==> src/rtl/reg_file_pkg.sv <==
// rtl/reg_file_pkg.sv - shared types for the decode/operand-fetch boundary
package reg_file_pkg;

  localparam int REG_XLEN    = 32;
  localparam int REG_IDX_W   = 5;

  typedef logic [REG_IDX_W-1:0] reg_idx_t;

  localparam reg_idx_t REG_X0 = '0;

  typedef struct packed {
    reg_idx_t rs1;
    reg_idx_t rs2;
    reg_idx_t rd;
  } reg_file_read_params_t;

  typedef struct packed {
    logic [REG_XLEN-1:0] rs1_data;
    logic [REG_XLEN-1:0] rs2_data;
    reg_idx_t            rd;
    logic                writes_rd;
  } issue_packet_t;

endpackage

==> src/rtl/reg_scoreboard.sv <==
// rtl/reg_scoreboard.sv - busy-bit scoreboard with RAW/WAW hazard detection
module reg_scoreboard
  import reg_file_pkg::*;
#(
  parameter int NUM_REGS = 32
) (
  input  logic                clk,
  input  logic                rst_n,
  input  logic                set_en,
  input  reg_idx_t            set_idx,
  input  logic                clr_en,
  input  reg_idx_t            clr_idx,
  input  logic                flush_clr_en,
  input  reg_idx_t            flush_clr_idx,
  input  logic                bypass_valid,
  input  reg_idx_t            bypass_idx,
  input  reg_idx_t            rs1,
  input  reg_idx_t            rs2,
  input  reg_idx_t            rd,
  input  logic                writes_rd,
  output logic                hazard
);

  logic [NUM_REGS-1:0] busy;
  logic [NUM_REGS-1:0] busy_next;
  logic                rs1_busy;
  logic                rs2_busy;
  logic                rd_busy;

  // Set is applied last so a new issue wins over a same-index clear.
  always_comb begin
    busy_next = busy;
    if (clr_en)       busy_next[clr_idx]       = 1'b0;
    if (flush_clr_en) busy_next[flush_clr_idx] = 1'b0;
    if (set_en)       busy_next[set_idx]       = 1'b1;
    busy_next[0] = 1'b0;
  end

  always_ff @(posedge clk) begin
    if (!rst_n) begin
      busy <= '0;
    end else begin
      busy <= busy_next;
    end
  end

  assign rs1_busy = busy[rs1] & ~(bypass_valid & (bypass_idx == rs1));
  assign rs2_busy = busy[rs2] & ~(bypass_valid & (bypass_idx == rs2));
  assign rd_busy  = writes_rd & busy[rd] & (rd != REG_X0);
  assign hazard   = rs1_busy | rs2_busy | rd_busy;

endmodule

==> src/rtl/reg_file_issue.sv <==
// rtl/reg_file_issue.sv - register file, operand bypass and one-entry issue register
module reg_file_issue
  import reg_file_pkg::*;
#(
  parameter int XLEN      = REG_XLEN,
  parameter int NUM_REGS  = 32,
  parameter bit BYPASS_EN = 1'b1
) (
  input  logic                 clk,
  input  logic                 rst_n,
  input  logic                 in_valid,
  output logic                 in_ready,
  input  reg_file_read_params_t in_params,
  input  logic                 in_writes_rd,
  output logic                 out_valid,
  input  logic                 out_ready,
  output logic [XLEN-1:0]      out_rs1_data,
  output logic [XLEN-1:0]      out_rs2_data,
  output reg_idx_t             out_rd,
  output logic                 out_writes_rd,
  input  logic                 wb_valid,
  input  reg_idx_t             wb_rd,
  input  logic [XLEN-1:0]      wb_data,
  input  logic                 flush
);

  logic [XLEN-1:0] regs [NUM_REGS];
  issue_packet_t   out_pkt;
  logic [XLEN-1:0] rs1_val;
  logic [XLEN-1:0] rs2_val;
  logic            wb_fwd;
  logic            hazard;
  logic            slot_free;
  logic            issue;
  logic            set_en;
  logic            flush_clr_en;

  assign wb_fwd    = BYPASS_EN & wb_valid;
  assign slot_free = ~out_valid | out_ready;
  assign in_ready  = slot_free & ~hazard & ~flush & rst_n;
  assign issue     = in_valid & in_ready;
  assign set_en    = issue & in_writes_rd & (in_params.rd != REG_X0);
  // A flushed packet will never write back, so release its destination.
  assign flush_clr_en = flush & out_valid & out_pkt.writes_rd & (out_pkt.rd != REG_X0);

  always_comb begin
    rs1_val = regs[in_params.rs1];
    if (in_params.rs1 == REG_X0) begin
      rs1_val = '0;
    end else if (wb_fwd && (wb_rd == in_params.rs1)) begin
      rs1_val = wb_data;
    end
  end

  always_comb begin
    rs2_val = regs[in_params.rs2];
    if (in_params.rs2 == REG_X0) begin
      rs2_val = '0;
    end else if (wb_fwd && (wb_rd == in_params.rs2)) begin
      rs2_val = wb_data;
    end
  end

  always_ff @(posedge clk) begin
    if (!rst_n) begin
      for (int i = 0; i < NUM_REGS; i++) begin
        regs[i] <= '0;
      end
    end else if (wb_valid && (wb_rd != REG_X0)) begin
      regs[wb_rd] <= wb_data;
    end
  end

  always_ff @(posedge clk) begin
    if (!rst_n) begin
      out_pkt   <= '0;
      out_valid <= 1'b0;
    end else if (flush) begin
      out_valid <= 1'b0;
    end else if (issue) begin
      out_pkt.rs1_data  <= rs1_val;
      out_pkt.rs2_data  <= rs2_val;
      out_pkt.rd        <= in_params.rd;
      out_pkt.writes_rd <= in_writes_rd;
      out_valid         <= 1'b1;
    end else if (slot_free) begin
      out_valid <= 1'b0;
    end
  end

  assign out_rs1_data  = out_pkt.rs1_data;
  assign out_rs2_data  = out_pkt.rs2_data;
  assign out_rd        = out_pkt.rd;
  assign out_writes_rd = out_pkt.writes_rd;

  reg_scoreboard #(
    .NUM_REGS(NUM_REGS)
  ) u_scoreboard (
    .clk           (clk),
    .rst_n         (rst_n),
    .set_en        (set_en),
    .set_idx       (in_params.rd),
    .clr_en        (wb_valid),
    .clr_idx       (wb_rd),
    .flush_clr_en  (flush_clr_en),
    .flush_clr_idx (out_pkt.rd),
    .bypass_valid  (wb_fwd),
    .bypass_idx    (wb_rd),
    .rs1           (in_params.rs1),
    .rs2           (in_params.rs2),
    .rd            (in_params.rd),
    .writes_rd     (in_writes_rd),
    .hazard        (hazard)
  );

endmodule
==> config.mk <==
export PLATFORM = asap7
export DESIGN_NAME = reg_file_issue
export DESIGN_NICKNAME = d
export VERILOG_FILES = /design/src/rtl/reg_file_pkg.sv /design/src/rtl/reg_scoreboard.sv /design/src/rtl/reg_file_issue.sv
export SDC_FILE = /design/constraint.sdc
export NUM_CORES = 2
export LEC_CHECK = 0
export BUFFER_PORTS_ARGS = -buffer_cell BUFx2_ASAP7_75t_R
export CAP_MARGIN = 20
export CORE_UTILIZATION = 49
export CORNER = TC
export CTS_BUF_LIST = BUFx16f_ASAP7_75t_R
export CTS_CLUSTER_DIAMETER = 15
export DETAILED_ROUTE_END_ITERATION = 6
export HOLD_SLACK_MARGIN = 6.0
export MAX_ROUTING_LAYER = M5
export PLACE_DENSITY = 0.73
export SLEW_MARGIN = 5
export SYNTH_ARGS = -nofsm -noshare
export SYNTH_HDL_FRONTEND = slang
export SYNTH_HIERARCHICAL = 1
export SYNTH_MINIMUM_KEEP_SIZE = 0
export SYNTH_SLANG_ARGS = --single-unit
==> constraint.sdc <==
# times in ps, capacitances in fF
create_clock -name clk -period 1520 [get_ports clk]
set_input_delay 304 -clock clk [delete_from_list [all_inputs] [get_ports clk]]
set_output_delay 304 -clock clk [all_outputs]
set_load 5 [all_outputs]
# After elaboration in Yosys (flattened, before gate mapping)
# Memory sizes are Yosys's and may differ from the RTL's.
# Index checks and enable logic that the tools add are counted.
[op_classes]
magnitude_cmp = 8
n_eq_ne = 2
muxes = 28
n_bitwise = 29
n_reduce_logical = 15
[ops]
columns = ["cell", "count"]
rows = [
  ["$mux 32", 8],
  ["$and 32x32->32", 2],
  ["$not 32->32", 2],
  ["$or 32x32->32", 1],
  ["$reduce_or 32->1", 1],
  ["$lt 5x6->1 const B", 5],
  ["$and 1x1->1", 15],
  ["$bmux 1 s5", 3],
  ["$demux 1 s5", 3],
  ["$ge 5x1->1 const B", 3],
  ["$reduce_bool 5->1", 3],
  ["$mux 1", 13],
  ["$eq 5x5->1", 2],
  ["$logic_not 5->1", 2],
  ["$logic_and 1x1->1", 6],
  ["$not 1->1", 6],
  ["$mux 5", 1],
  ["$or 1x1->1", 3],
  ["$reduce_and 2->1", 1],
  ["$reduce_bool 2->1", 1],
  ["$reduce_or 2->1", 1],
]
[word_totals]
ff_bits = 103
ram_bits = 1024
output_inout_bits = 72
wordCells = 90
n_memories = 1
[mem_list]
columns = ["memory", "words", "word_bits", "read_ports", "rd_clocked_by_memory_dff", "wr", "line", "source"]
rows = [
  ["regs", 32, 32, 2, 0, 32, "reg_file_issue.sv:27", "logic [XLEN-1:0] regs [NUM_REGS];"],
]

# Depth between registers and ports, before layout
[depth]
word_depth = 14
mapped_depth = 17
mapped_depth_nobuf = 13

# Cells and area by module
# Netlist, hierarchy kept.
[by_module_without_submodules]
columns = ["module", "n_inst", "cells_each", "area_per_inst_um2", "seq_area_each_um2"]
rows = [
  ["reg_file_issue", 1, 8122, 908.990, 309.971],
  ["reg_scoreboard", 1, 406, 43.769, 9.040],
]

# Worst setup path after synthesis
# Ideal clock, no wire load.
[synth_timing]
path_kind = "input to output"
start = "in in_params[0] (netlist bit)"
end = "out in_ready"
arrival_ps = 573.9
required_ps = 1216.0
slack_ps = 642.1
cell_stages = 10
path_cell_list = "BUFx12f BUFx12f OA211x2 OR3x1 AND3x1 OR3x1 OA211x2 OR3x1 INVx1 AND4x1"
[synth_via]
elab_chain_len = 9
elab_cells_between_ends = 10
classes_between = "mux (2); bitwise (7); reduce/logical (1)"
[synth_lines]
columns = ["element", "line", "source"]
rows = [
  ["from (decl)", "reg_file_issue.sv:13", "input reg_file_read_params_t in_params,"],
  ["$bmux 1 s5", "reg_scoreboard.sv:49", "assign rd_busy = writes_rd & busy[rd] & (rd != REG_X0);"],
  ["$mux 1 (not written as such)", "reg_scoreboard.sv:49", ""],
  ["$and 1x1->1", "reg_scoreboard.sv:49", ""],
  ["$and 1x1->1 *", "reg_scoreboard.sv:49", ""],
  ["$or 1x1->1 *", "reg_scoreboard.sv:50", "assign hazard = rs1_busy | rs2_busy | rd_busy;"],
  ["named net hazard", "reg_file_issue.sv:32", "logic hazard;"],
  ["$not 1->1 *", "reg_file_issue.sv:40", "assign in_ready = slot_free & ~hazard & ~flush & rst_n;"],
  ["$and 1x1->1 * (3 in series)", "reg_file_issue.sv:40", ""],
  ["to (decl)", "reg_file_issue.sv:12", "output logic in_ready,"],
]
# Mark *: on every way through the listed nets, which the timed path passes. The rest lies on a longest branch. The select of a mux whose other input is x is not followed.

# Worst setup path after layout
[layout_timing]
start = "in in_params[5] (netlist bit)"
end = "out in_ready"
[layout_via]
elab_chain_len = 10
elab_cells_between_ends = 12
classes_between = "eq/ne (1); mux (2); bitwise (9)"
[layout_lines]
columns = ["element", "line", "source"]
rows = [
  ["branches (longest 3 deep; another with $bmux 1 s5)", "-", ""],
  ["$and 1x1->1 *", "reg_scoreboard.sv:48", "assign rs2_busy = busy[rs2] & ~(bypass_valid & (bypass_idx == rs2));"],
  ["$or 1x1->1 * (2 in series)", "reg_scoreboard.sv:50", ""],
  ["named net hazard", "reg_file_issue.sv:32", ""],
  ["$not 1->1 *", "reg_file_issue.sv:40", ""],
  ["$and 1x1->1 * (3 in series)", "reg_file_issue.sv:40", ""],
]
# Mark *: on every way through the listed nets, which the timed path passes. The select of a mux whose other input is x is not followed.

==> results.md <==
* Sw Ratio at between 20% and 30%
* H-tree levels at 2
* VDD IR max at 1.31 mV
* Cell with the most instances after synthesis: AO21x1
* Final setup violation count at 0
* Seq/Total Area, Yosys at roughly 33%
* M4 WL at 5970 um
* Vias at just over 80,000
* TritonCTS Buffers at 59
* Layout fillers at a little under 10,000
* Die Span Y at 46.1 um
* Critical path arrival at 714 ps
* Number of diodes at 0
* Seq pwr share at between 50% and 60%
* Crit share post-route at roughly 67%
* Post-synth cell types at 30
* Status: finished with violations
* Largest family of logic cells by synthesized area: compound AO/OA/AOI/OAI gates
* Failing checks: slew limit
* Worst Path Required at 1216 ps
* FF-to-FF End: out_rs2_data[27]
* Gpl congestion at just under 0.7
* CP max FO at about 140
* Post-detail-place hpwl at 17,300 um
* Reg2Reg Depth at 14
* Unrepaired setup endpoints after global routing: no
* Post-CTS Repair Setup Buffers at 0
* CTS Sinks at roughly 1,100
* Total gr overflow at 0
* Final hold vios at 0
* Root Buffer: BUFx16f
* Hold Buf Count CTS at 0
* Avg Cell Area, Syn at 0.112 um^2
* Clock-pin slew on the worst setup and hold paths at 16 ps
* Per-cell routed wire length at around 3.8 um
* First-iteration detailed-routing DRC count at 3,078
* FMAX at about 1 GHz
* # IOs at around 130
* Most frequent cells after synthesis: AO21x1, AND3x1, INVx1, DFFHQNx1, OA211x2
* LEAKAGE at 923 nW
* Top cells by area, synth: DFFHQNx1, AO21x1, OA211x2
* Post-synthesis xor/xnor area fraction at less than 1%
* Hold Crit Start: regs[1][3]
* Hold depth at 3
* Min Hold Slack at roughly 79 ps
* M3 Routed Length at about 15,000 um
* Syn nets at between 8,000 and 9,000
* Antenna Nets Post-Route at 0
* Clock Power Share at 35.6%
* Die area at about 2100 um^2
* Net switching power at 471 uW
* Via-to-Cell Ratio at around 9.6
* First-pass detailed-route iteration total at 5
* Synth Warn # at 33
* Fin nets at 8,011
* Power density cells at roughly 1800 nW/um^2
* Hold/Removal Path Class: reg -> reg
* Share of Yosys cell area claimed by the top area cell type at approximately 33%
* Tot GR Track Use at between 20% and 30%
* Resized Gates After CTS at 0
* CTS tree: done
* Total of max-cap violations at 0
* Top FF cell, synth: DFFHQNx1
* Worst flop-to-flop path startpoint: u_scoreboard/busy[15]
* Multi-input logic area at approximately 520 um^2
* FP Rows at 163
* Setup_tns at 0 ps
* CORE AREA at just under 2000 um^2
* First-pass GRT wire length at around 43,000 um
* Vias in the first global route at ~67,000
* Cell count after synthesis at approximately 8,500
* M2 wire length at ~9500 um
* Top cell type by total area after synthesis: DFFHQNx1
* Synthesized area at approximately 950 um^2
* Cells after DPL at 8,299
* Crit path launch type: primary input
* Worst skew pair latency at approximately 100 ps
* Worst Skew at approximately 13 ps
* Register Area at between 300 and 400 um^2
* Worst-margin pin slew at about 420 ps
* Compound-gate portion of the synthesized area at just under 30%
* Area delta synth->final at -0.967%
* Initial core utilization at around 49%
* Width of the chip at between 40 and 50 um
* Post-synthesis adder-cell area fraction at 0%
* Simple-Gate Fraction of Synth Area at approximately 25%
* Layout cell share with drive strength beyond 1 at about a fifth
* Kind of critical path: in -> out
* Worst slew margin at -32.5%
* Final Util at between 40% and 50%
* Endpoint, Worst Hold: regs[1][3]
* Largest net degree at the start of global routing at approximately 190
* Share of synthesized registers carrying an async set or reset at 0%
* Bufs on Longest Clock Path at 3
* Period minus WS final at roughly 1000 ps
* Final wirelength at between 30,000 and 40,000 um
* Crit end category: output port
* Post-synthesis register bit count at between 1,000 and 1,500
* FF-to-FF setup slack at 848 ps
* Fin. max-slew vios at approximately 200
* Gate power share at about 14%
* Final Non-Filler Cells at approximately 8,400
* Port-buffer cells at 130
* Internal power at approximately 1.3 mW
* Drt drc at 0
worst max-delay path by stage:
stage	start	slack, ps	to
final	in_params[5]	502	in_ready
after detailed placement	in_params[5]	509	in_ready
after global placement	in_params[5]	506	in_ready
after CTS	in_params[5]	507	in_ready
after floorplan	in_params[0]	642	in_ready
after global routing	in_params[5]	485	in_ready
area by class of cell:
| class | count | area share [%] |
|---|---|---|
| Multi-Input combinational cell | 5407 | 54.8 |
| Sequential cell | 1094 | 33.8 |
| Inverter | 1153 | 5.37 |
| Timing Repair Buffer | 237 | 2.29 |
| Clock buffer | 64 | 2.18 |
| Tap cell | 408 | 1.26 |
| Clock inverter | 46 | 0.281 |
layout by cell type, fill, tap and decap left out, types with 5 or more instances in the layout:
cell type	count
OAI21x1	67
INVx2	29
XOR2x2	14
INVx3	10
BUFx16f	64
OR2x2	15
OA33x2	12
BUFx3	87
AND3x1	1181
AO21x1	1314
OA211x2	933
DFFHQNx1	1094
OR4x1	69
AO32x1	15
NAND2x1	879
NOR2x1	162
INVx1	1158
AND2x2	56
BUFx2	123
AOI22x1	15
BUFx10	7
BUFx8	5
BUFx6f	13
OR3x1	279
AND4x1	12
OA21x2	263
AO221x1	92
AO22x1	15
registers in the layout, indices dropped and copies added, names as in the netlist:
register,cells
out_writes_rd,1
out_valid,1
out_rs1_data,32
out_rd,5
regs,992
out_rs2_data,32
u_scoreboard/busy,31
logic make-up after synthesis:
family | Yosys count
buffers and inverters | 2027
AND/OR/NAND/NOR | 2657
XOR/XNOR | 18
flip-flops | 1094
AO/OA/AOI/OAI | 2732
metal layers:
layer  GRT usage [%]  vias up  share of wire (%)
M4              6.40      843                 19
M5              3.37        0                3.5
M3              34.9     8698                 47
M2              38.2    43400                 30
M6                 -        0                  0
M7                 -        -                  0
M1                 -    28000                  -
stage by stage:
step | power (mW) | setup WS, ps | cell area [um^2]
finish | 1.72 | 502 | 944
global route | 1.74 | 485 | 944
CTS | 1.71 | 507 | 944
detailed placement | 1.13 | 509 | 920
global placement | 1.13 | 506 | 919
floorplan | 1.10 | 642 | 953
worst max-delay path, stage by stage:
cell and delay, ps:
BUFx8 33, BUFx10 64, OA211x2 62, OR3x1 30, OA21x2 19, OA33x2 36
AND3x1 20, OR3x1 27, INVx1 11, AND4x1 39, BUFx2 33
power groups by stage:
stage | clock (mW) | combinational (mW) | sequential, mW
after global placement | 0 | 0.232 | 0.897
after global routing | 0.630 | 0.246 | 0.866
final | 0.614 | 0.243 | 0.867
after floorplan | 0 | 0.201 | 0.897
after detailed placement | 0 | 0.233 | 0.897
after CTS | 0.607 | 0.234 | 0.869
(Power assumes the default switching activity.)
